### src/rtl/pipelined_addsub_nbits.sv
// Pipelined two's-complement adder/subtractor with the carry chain split into
// STAGES registered chunks, valid/ready on both sides and a full flag set.
module pipelined_addsub_nbits #(
  parameter int WIDTH  = 32,
  parameter int STAGES = 4
) (
  input  logic             clk,
  input  logic             rst_n,
  input  logic             in_valid,
  output logic             in_ready,
  input  logic [WIDTH-1:0] a,
  input  logic [WIDTH-1:0] b,
  input  logic             op_sub,
  output logic             out_valid,
  input  logic             out_ready,
  output logic [WIDTH-1:0] s,
  output logic             carry_out,
  output logic             overflow,
  output logic             zero,
  output logic             negative
);

  localparam int CW   = WIDTH / STAGES;
  localparam int LAST = STAGES - 1;

  logic                          stall;
  logic [WIDTH-1:0]              b_eff;
  logic [STAGES-1:0][WIDTH-1:0]  src_a;
  logic [STAGES-1:0][WIDTH-1:0]  src_b;
  logic [STAGES-1:0][WIDTH-1:0]  src_s;
  logic [STAGES-1:0]             src_c;
  logic [STAGES-1:0]             src_v;
  logic [STAGES-1:0][CW:0]       chunk_sum;
  logic [STAGES-1:0][WIDTH-1:0]  stage_s;
  logic [STAGES-1:0]             stage_c;

  assign b_eff    = op_sub ? ~b : b;
  assign stall    = out_valid & ~out_ready;
  assign in_ready = ~stall;

  // Stage k adds chunk k of its operands; lower chunks of the sum pass through.
  always_comb begin
    chunk_sum = '0;
    stage_s   = '0;
    stage_c   = '0;
    for (int k = 0; k < STAGES; k++) begin
      chunk_sum[k] = {1'b0, src_a[k][k*CW +: CW]} + {1'b0, src_b[k][k*CW +: CW]}
                   + {{CW{1'b0}}, src_c[k]};
      stage_s[k]   = src_s[k];
      stage_s[k][k*CW +: CW] = chunk_sum[k][CW-1:0];
      stage_c[k]   = chunk_sum[k][CW];
    end
  end

  if (STAGES > 1) begin : g_pipe
    logic [STAGES-2:0][WIDTH-1:0] pipe_a_q, pipe_a_d;
    logic [STAGES-2:0][WIDTH-1:0] pipe_b_q, pipe_b_d;
    logic [STAGES-2:0][WIDTH-1:0] pipe_s_q, pipe_s_d;
    logic [STAGES-2:0]            pipe_c_q, pipe_c_d;
    logic [STAGES-2:0]            pipe_v_q, pipe_v_d;

    always_comb begin
      pipe_a_d = src_a[STAGES-2:0];
      pipe_b_d = src_b[STAGES-2:0];
      pipe_s_d = stage_s[STAGES-2:0];
      pipe_c_d = stage_c[STAGES-2:0];
      pipe_v_d = src_v[STAGES-2:0];
    end

    always_ff @(posedge clk) begin
      if (!rst_n) begin
        pipe_a_q <= '0;
        pipe_b_q <= '0;
        pipe_s_q <= '0;
        pipe_c_q <= '0;
        pipe_v_q <= '0;
      end else if (!stall) begin
        pipe_a_q <= pipe_a_d;
        pipe_b_q <= pipe_b_d;
        pipe_s_q <= pipe_s_d;
        pipe_c_q <= pipe_c_d;
        pipe_v_q <= pipe_v_d;
      end
    end

    assign src_a = {pipe_a_q, a};
    assign src_b = {pipe_b_q, b_eff};
    assign src_s = {pipe_s_q, {WIDTH{1'b0}}};
    assign src_c = {pipe_c_q, op_sub};
    assign src_v = {pipe_v_q, in_valid};
  end else begin : g_single
    assign src_a = a;
    assign src_b = b_eff;
    assign src_s = '0;
    assign src_c = op_sub;
    assign src_v = in_valid;
  end

  // Only the top chunk of the last stage's operands feeds an adder.
  logic unused_last_ops;
  assign unused_last_ops = ^{src_a[LAST], src_b[LAST]};

  logic [WIDTH-1:0] s_q, s_d;
  logic             out_valid_q, out_valid_d;
  logic             carry_q, carry_d;
  logic             overflow_q, overflow_d;
  logic             zero_q, zero_d;
  logic             negative_q, negative_d;
  logic             msb_cin;

  // Result registers only load on a valid op so they hold across bubbles.
  always_comb begin
    s_d         = s_q;
    carry_d     = carry_q;
    overflow_d  = overflow_q;
    zero_d      = zero_q;
    negative_d  = negative_q;
    msb_cin     = 1'b0;
    out_valid_d = src_v[LAST];
    if (src_v[LAST]) begin
      s_d        = stage_s[LAST];
      carry_d    = stage_c[LAST];
      msb_cin    = stage_s[LAST][WIDTH-1] ^ src_a[LAST][WIDTH-1] ^ src_b[LAST][WIDTH-1];
      overflow_d = stage_c[LAST] ^ msb_cin;
      zero_d     = ~|stage_s[LAST];
      negative_d = stage_s[LAST][WIDTH-1];
    end
  end

  always_ff @(posedge clk) begin
    if (!rst_n) begin
      s_q         <= '0;
      out_valid_q <= 1'b0;
      carry_q     <= 1'b0;
      overflow_q  <= 1'b0;
      zero_q      <= 1'b0;
      negative_q  <= 1'b0;
    end else if (!stall) begin
      s_q         <= s_d;
      out_valid_q <= out_valid_d;
      carry_q     <= carry_d;
      overflow_q  <= overflow_d;
      zero_q      <= zero_d;
      negative_q  <= negative_d;
    end
  end

  assign s         = s_q;
  assign out_valid = out_valid_q;
  assign carry_out = carry_q;
  assign overflow  = overflow_q;
  assign zero      = zero_q;
  assign negative  = negative_q;

endmodule

### config.mk
export PLATFORM = ihp-sg13g2
export DESIGN_NAME = pipelined_addsub_nbits
export DESIGN_NICKNAME = d
export VERILOG_FILES = /design/src/rtl/pipelined_addsub_nbits.sv
export SDC_FILE = /design/constraint.sdc
export NUM_CORES = 1
export LEC_CHECK = 0
export BUFFER_PORTS_ARGS = -buffer_cell sg13g2_buf_2
export CAP_MARGIN = 20
export CORE_MARGIN = 20
export CORE_UTILIZATION = 50
export CTS_CLUSTER_DIAMETER = 40
export DETAILED_ROUTE_END_ITERATION = 6
export PLACE_DENSITY = 0.7
export SYNTH_ARGS = -nofsm -noshare
export SYNTH_HDL_FRONTEND = slang
export SYNTH_SLANG_ARGS = --single-unit
### constraint.sdc
create_clock -name clk -period 1.76 [get_ports clk]
set_input_delay 0.264 -clock clk [delete_from_list [all_inputs] [get_ports clk]]
set_output_delay 0.264 -clock clk [all_outputs]
set_load 0.005 [all_outputs]
==> flow_summary.toml, run 1 <==
[run_status]
status = "finished with violations"
violations = "fanout limit"

[clock_tree]
cts_buffers = 49
cts_tree = "done"
clock-root-buffer = "buf_8"
holdBufCountCts = 0
clk_path_buf_depth = 3
cts.sinks = 186
insertion_delay_ns = 0.37
cts.clk_slew.worst_paths_ns = 0.03
cts-htree-levels = 5
cts_setup_buffers = 0
cts_resized = 0

[place]
dpl_worst_slack_ns = 0.0562
gp_congestion = 0.537
portBuffers = 106
dp_hpwl_um = 25100
dpl_cell_area_um2 = 20400

[floorplanning]
rows = 49
start_util = 0.514
taps = 0
die_area_um2 = 52900
chipHeight_um = 230
io_pins = 107
fp.dieW_um = 230
core-area_um2 = 35100

[drt]
wl_um = 32000
viasPerCell = 5.38
vias = 8333
wl_per_cell_um = 20.7
antenna_left = 0
firstDrtPassIters = 4
drtIter0Drc = 324
drc = 0

[flow_run]
cap_violations = 0

[synth]
post-synth-top-count-cell = "nand2_1"
netlist_instances = 1182
syn_avg_cell_area_um2 = 15.3
synth_cell_type_count = 33
ys_warn_count = 1
yosysTopAreaCell = "dfrbpq_1"
ys_top_cells_by_area = "dfrbpq_1, nand2_1, a21oi_1"
synth.top_cell.area_share = 0.505
synthTopCellsByCount = "nand2_1, dfrbpq_1, a21oi_1"
seq_area_frac_synth = 0.505
syn_area_um2 = 18100
synth_top_flop_cell = "dfrbpq_1"
ys_ff_latch = 186

[layout]
antenna_cells = 0
final_net_count = 1613
syn_to_final_growth_pct = 21.7
fin_util = 0.626
drive_gt1_frac = 0.106
fin_area_um2 = 22000

[sta]
drv_fanout = 1
relSlewSlack = 0.872
slew_violations = 0
finalCritPeriodShare = 0.880
final.min_clock_period_ns = 1.55
rsz0062_at_grt = "no"
hold_viol = 0
fmaxAchievable_ghz = 0.645
holdWs_ns = 0.0693
tns_ns = 0
setup_viol = 0
tightest_slew_ns = 0.321
worst_slack_ns = 0.211
skew_ns = 0.00640

[setup_path]
worst_setup_path_start_kind = "register"
arrival_ns = 1.80
crit_fanout = 7
cp-end-kind = "register"
worstPathRequired_ns = 2.01
critical_path_class = "reg -> reg"

[global_route]
antenna_found_initial = 0
grt_pass1_wl_um = 52000
grt_max_degree = 17
grt_use_total = 0.0820
globalRouteOverflowTotal = 0
grt_pass1_vias = 8868

[power_and_ir_drop]
static-leakage-power_nw = 934
vdd_drop_max_v = 0.0145
p_per_area_nw_per_um2 = 493

[hold_path]
hp-class = "in -> reg"
[power by group]
| part | internal, mW | total (mW) | switching [mW] |
|---|---|---|---|
| clock | 2.71 | 4.00 | 1.29 |
| combinational | 0.301 | 0.696 | 0.395 |
| sequential | 6.01 | 6.13 | 0.117 |
[critical path, cell delays in order (launching register included)]
cell and delay (ns):
dfrbpq_1 0.21, o21ai_1 0.10, a21oi_1 0.18, a21o_1 0.20
nand2_1 0.14, xnor2_1 0.15, or4_1 0.22, nor4_1 0.11
a21o_1 0.14
[flip-flops by register name (all words and copies together) (netlist names), 3 cells and up]
signal           cells
g_pipe.pipe_a_d     40
g_pipe.pipe_a_q      8
g_pipe.pipe_b_d     40
g_pipe.pipe_b_q      8
g_pipe.pipe_c_q      3
g_pipe.pipe_s_d     24
g_pipe.pipe_s_q     24
g_pipe.pipe_v_q      3
s                   32
[metrics by stage]
step	power, mW	instances
finish	10.8	1548
global route	11.2	1548
CTS	10.9	1548
detailed placement	6.86	1493
global placement	6.84	1493
floorplan	6.65	1367
[worst paths after layout]
kind,start,endpoint,slack [ns],depth (start not counted)
hold / removal,a[16],g_pipe.pipe_a_d[48]$_SDFFE_PN0N_,0.07,3
setup reg to reg,g_pipe.pipe_b_q[88]$_SDFFE_PN0N_,zero$_SDFFE_PN0P_,0.21,8
hold reg to reg,g_pipe.pipe_a_d[59]$_SDFFE_PN0N_,g_pipe.pipe_a_d[59]$_SDFFE_PN0N_,0.29,2
setup / recovery,g_pipe.pipe_b_q[88]$_SDFFE_PN0N_,zero$_SDFFE_PN0P_,0.21,8
[layout by cell type (no fill, tap or decap), types with 2 or more instances in the layout]
| master | count |
|---|---|
| or3_1 | 12 |
| a22oi_1 | 10 |
| xnor2_1 | 47 |
| nor4_1 | 13 |
| nor3_1 | 50 |
| nor2b_1 | 5 |
| tiehi | 186 |
| mux2_1 | 2 |
| nand4_1 | 11 |
| nor3_2 | 2 |
| and3_1 | 9 |
| dfrbpq_1 | 186 |
| nand3_1 | 22 |
| xor2_1 | 40 |
| nor2_1 | 105 |
| buf_8 | 34 |
| o21ai_1 | 39 |
| a21oi_1 | 161 |
| and2_1 | 14 |
| buf_1 | 111 |
| or2_1 | 17 |
| a21o_1 | 14 |
| inv_1 | 23 |
| buf_16 | 16 |
| a221oi_1 | 5 |
| buf_2 | 110 |
| nand2b_1 | 10 |
| and4_1 | 2 |
| nand2_1 | 288 |
[cell type report]
| type | count | area, um^2 |
|---|---|---|
| fill | 1843 | 13200 |
| sequential | 186 | 9110 |
| multi-input combinational | 881 | 8030 |
| timing repair buffer | 223 | 1840 |
| clock buffer | 49 | 1500 |
| tie | 186 | 1350 |
| inverter | 17 | 92.5 |
| clock inverter | 6 | 32.7 |
[per-layer routing]
| metal | vias to the layer above | wire (um) | track usage |
|---|---|---|---|
| Metal1 | 4601 | - | - |
| Metal2 | 3638 | 15800 | 0.182 |
| Metal3 | 94 | 15900 | 0.148 |
| Metal4 | 0 | 368 | 0 |
| Metal5 | - | 0 | 0 |
[cell families (layout without fill, tap and decap cells)]
group | after synthesis | count (layout) | share of synthesized area
and+or+nand+nor | 563 | 563 | 0.253
AOI/OAI and AO/OA | 229 | 229 | 0.120
DFF | 186 | 186 | 0.505
buffers and inverters | 114 | 295 | 0.0498
xor gates and xnor gates | 87 | 87 | 0.0700
muxes | 2 | 2 | 0.00201
other | 1 | 186 | 0.000402
Note: power is estimated with default switching activity, not from simulation.
==> inputs of run 2 (changes only) <==
- BUFFER_PORTS_ARGS: -buffer_cell sg13g2_buf_2 -> not set
- DONT_BUFFER_PORTS: not set -> 1
- PLACE_DENSITY: 0.7 -> 0.67
==> run 2 against run 1 <==
Net effect:
- the run still ends with fanout limit unresolved
- register-to-register slack lost 0.02 ns
- sequential power barely moved
- power about the same
- clock power up 1%
- cell count shrank 6.5%
- non-clock buffer count is 100 lower
- design area down 3.0%
- via count down 4.1%
- clock skew grew 0.018 ns
==> flow_summary.toml, run 2 (synthesis results as in run 1) <==
[drt]
vias = 7990
drtIter0Drc = 342
viasPerCell = 5.52
antenna_left = 0
wl_metal2_um = 16100
wl_per_cell_um = 22.2
wl_metal4_um = 386
firstDrtPassIters = 4
metal3WireLength_um = 15700
topRoutingLayerUsed = "Metal5"
drc = 0
wl_um = 32200

[floorplanning]
core-area_um2 = 35100
rows = 49
start_util = 0.514
io_pins = 107
taps = 0
fp.dieW_um = 230
die_area_um2 = 52900
chipHeight_um = 230

[sta]
tns_ns = 0
slew_violations = 0
tightest_slew_ns = 0.336
relSlewSlack = 0.866
final.min_clock_period_ns = 1.57
worst_slack_ns = 0.189
holdWs_ns = 0.00557
drv_fanout = 2
setup_viol = 0
skew_ns = 0.0243
hold_viol = 0
finalCritPeriodShare = 0.893
rsz0062_at_grt = "no"
fmaxAchievable_ghz = 0.636

[clock_tree]
cts_tree = "done"
cts-htree-levels = 5
cts_buffers = 49
cts.clk_slew.worst_paths_ns = 0.03
insertion_delay_ns = 0.39
cts.sinks = 186
clk_path_buf_depth = 3
cts_resized = 0
clock-root-buffer = "buf_8"

[flow_run]
cap_violations = 0

[setup_path]
arrival_ns = 1.84
worst_setup_path_start_kind = "register"
cp_slowest_cell = "or4_1"
crit_path_max_incr_delay_ns = 0.22
worstPathRequired_ns = 2.03
critical_path_class = "reg -> reg"
crit_fanout = 7
cp-end-kind = "register"
path_buf_inv = 0
crit_family = "compound AO/OA/AOI/OAI gates"
path_common_cell = "a21o_1"
crit_chain = "o21ai_1 > a21oi_1 > a21o_1 > nand2_1 > xnor2_1 > or4_1 > nor4_1 > a21o_1"

[layout]
syn_to_final_growth_pct = 18.0
antenna_cells = 0
drive_gt1_frac = 0.0435
final_net_count = 1513
fin_area_um2 = 21300
layout_common_cells = "nand2_1, dfrbpq_1, tiehi"
final_common_cell = "nand2_1"

[place]
portBuffers = 0
dpl_worst_slack_ns = 0.139
dpl_cell_area_um2 = 19400
gp_congestion = 0.518
dp_hpwl_um = 24700

[run_status]
status = "finished with violations"
violations = "fanout limit"

[global_route]
grt_pass1_vias = 8443
globalRouteOverflowTotal = 0
grt_use_total = 0.0820
grt_max_degree = 41
grt_pass1_wl_um = 51400
antenna_found_initial = 0

[hold_path]
hp-class = "in -> reg"

[power_and_ir_drop]
vdd_drop_max_v = 0.0249
static-leakage-power_nw = 966
power_mw = 10.8
p_per_area_nw_per_um2 = 508
[run 2: layout make-up]
cell class              count  area, um^2
clock buffers              49        1500
multi-input cells         881        8030
inverters                  17        92.5
fillers                  1897       13800
flip-flops and latches    186        9110
repair buffers            123        1170
clock inverters             6        32.7
tie cells                 186        1350
[run 2: power breakdown]
| part | internal [mW] | switching (mW) | total [mW] |
|---|---|---|---|
| clock | 2.71 | 1.34 | 4.05 |
| combinational | 0.284 | 0.358 | 0.642 |
| sequential | 6.01 | 0.119 | 6.13 |
[run 2: path summary, 6_finish.rpt]
path	start	end	slack (ns)	cells after the start
worst max-delay path	g_pipe.pipe_b_q[88]$_SDFFE_PN0N_	zero$_SDFFE_PN0P_	0.19	8
worst min-delay path	rst_n	out_valid$_SDFFE_PN0N_	0.006	2
worst max register to register	g_pipe.pipe_b_q[88]$_SDFFE_PN0N_	zero$_SDFFE_PN0P_	0.19	8
worst min register to register	g_pipe.pipe_a_d[88]$_SDFFE_PN0N_	g_pipe.pipe_a_q[88]$_SDFFE_PN0N_	0.28	2
[run 2: timing repair]
action	CTS	global route
hold endpoints to repair	18	12
hold buffers	18	4
setup buffers	0	0
[run 2: routing by layer]
| metal | vias to the layer above | track usage |
|---|---|---|
| Metal1 | 4399 | - |
| Metal3 | 76 | 0.144 |
| Metal4 | 2 | 0 |
| Metal5 | - | 0 |
| Metal2 | 3513 | 0.189 |
[run 2: metrics by stage]
stage	utilization	instances
after global placement	0.552	1371
after global routing	0.606	1448
after CTS	0.605	1444
final	0.606	1448
after detailed placement	0.552	1371
after floorplan	-	1367
==> inputs of run 3 (changes only) <==
- CORE_UTILIZATION: 50 -> 60
- HOLD_SLACK_MARGIN: not set -> 0.15
- PLACE_DENSITY: 0.67 -> 0.78
==> run 3 against run 2 <==
Net effect:
- the run still ends with fanout limit unresolved
- combinational power rose by 16%
- worst hold slack improved by 0.098 ns
- cell count rose by 3.7%
==> flow_summary.toml, run 3 (synthesis results as in run 1) <==
[layout]
antenna_cells = 0
fillers = 1257
final_net_count = 1566
fin_util = 0.750
drive_gt1_frac = 0.0386
syn_to_final_growth_pct = 22.4
final_common_cell = "nand2_1"
layout_common_cells = "nand2_1, dfrbpq_1, tiehi"

[sta]
worst_slack_ns = 0.110
rsz0062_at_grt = "no"
hold_viol = 0
final.min_clock_period_ns = 1.65
relSlewSlack = 0.873
slew_violations = 0
tightest_slew_ns = 0.318
drv_fanout = 1
skew_ns = 0.0173
tns_ns = 0
finalCritPeriodShare = 0.937
setup_viol = 0
fmaxAchievable_ghz = 0.606
holdWs_ns = 0.104

[place]
portBuffers = 0
dp_hpwl_um = 24300
gp_congestion = 0.536
dpl_worst_slack_ns = 0.184

[drt]
wl_metal2_um = 18300
wl_um = 33500
metal3WireLength_um = 14500
drtIter0Drc = 408
firstDrtPassIters = 4
wl_metal4_um = 634
viasPerCell = 5.58
vias = 8383
wl_per_cell_um = 22.3
antenna_left = 0
drc = 0

[clock_tree]
cts.sinks = 186
cts-htree-levels = 5
insertion_delay_ns = 0.38
clock-root-buffer = "buf_8"
clk_path_buf_depth = 3
cts.clk_slew.worst_paths_ns = 0.03
cts_buffers = 49
cts_setup_buffers = 0
cts_tree = "done"

[floorplanning]
chipHeight_um = 213
io_pins = 107
start_util = 0.612
taps = 0
rows = 45
core-area_um2 = 29500
die_area_um2 = 45600
fp.dieW_um = 213

[setup_path]
worstPathRequired_ns = 2.02
r2r-start = "out_valid$_SDFFE_PN0N_"
arrival_ns = 1.91
critical_path_class = "in -> reg"
r2r_end = "s[31]$_SDFFE_PN0P_"
worst_setup_path_start_kind = "input port"
crit_fanout = 8
cp-end-kind = "register"
r2r_setup_slack_ns = 0.19
reg2reg_depth = 7

[global_route]
grt_max_degree = 41
grt_use_total = 0.0985
grt_pass1_wl_um = 53800
antenna_found_initial = 0
grt_pass1_vias = 8571
globalRouteOverflowTotal = 0

[hold_path]
holdPathEnd = "g_pipe.pipe_b_d[57]$_SDFFE_PN0N_"
hold_start = "op_sub"
whs_path_depth = 3
hp-class = "in -> reg"

[power_and_ir_drop]
vdd_drop_max_v = 0.0253
p_per_area_nw_per_um2 = 493
power_mw = 10.9
static-leakage-power_nw = 609

[run_status]
status = "finished with violations"
violations = "fanout limit"

[flow_run]
cap_violations = 0
-- run 3: cell count changes in the layout (fill, tap and decap cells not counted), sizes merged --
cell and delta:
dlygate4sd3 +53
-- run 3: worst max path at each step --
stage	start	endpoint	slack [ns]	depth (start not counted)
final	rst_n	zero$_SDFFE_PN0P_	0.11	9
after global routing	rst_n	zero$_SDFFE_PN0P_	0.01	9
after CTS	rst_n	zero$_SDFFE_PN0P_	0.003	8
after detailed placement	op_sub	g_pipe.pipe_c_q[0]$_SDFFE_PN0N_	0.18	8
after global placement	op_sub	g_pipe.pipe_c_q[0]$_SDFFE_PN0N_	0.24	8
after floorplan	a[0]	g_pipe.pipe_c_q[0]$_SDFFE_PN0N_	0.33	10
-- run 3: report_power, final --
part           switching [mW]  internal (mW)
clock network            1.31           2.71
registers               0.120           6.01
logic                   0.388          0.357
total                    1.82           9.07
-- run 3: area by class of cell --
cell class	instances	area (um^2)	share of cell area
multi-input cells	881	8030	0.364
flip-flops and latches	186	9110	0.412
repair buffers	176	1970	0.0890
inverters	17	94.3	0.00427
clock inverters	6	32.7	0.00148
tie cells	186	1350	0.0611
clock buffers	49	1500	0.0681
-- run 3: metal layers --
layer	vias up	GRT usage	share of wire
Metal1	4504	-	-
Metal2	3743	0.253	0.55
Metal3	136	0.151	0.43
Metal4	0	0.00108	0.019
Metal5	-	0	0
-- run 3: metrics by stage --
| stage | instances | cell area, um^2 |
|---|---|---|
| floorplan | 1367 | 19400 |
| global placement | 1369 | 19300 |
| detailed placement | 1369 | 19300 |
| CTS | 1494 | 22000 |
| global route | 1501 | 22100 |
| finish | 1501 | 22100 |
-- run 3: critical path: stages --
cell           delay, ns
dlygate4sd3_1       0.44
buf_2               0.20
inv_1               0.15
nor4_1              0.13
and4_1              0.19
nand3_1             0.10
or4_1               0.18
nor4_1              0.12
a21o_1              0.13
-- run 3: repair_timing --
item	in CTS	in global routing
hold buffers	70	5
hold endpoints to repair	69	4
setup endpoints to repair	0	29
resized for setup	0	4
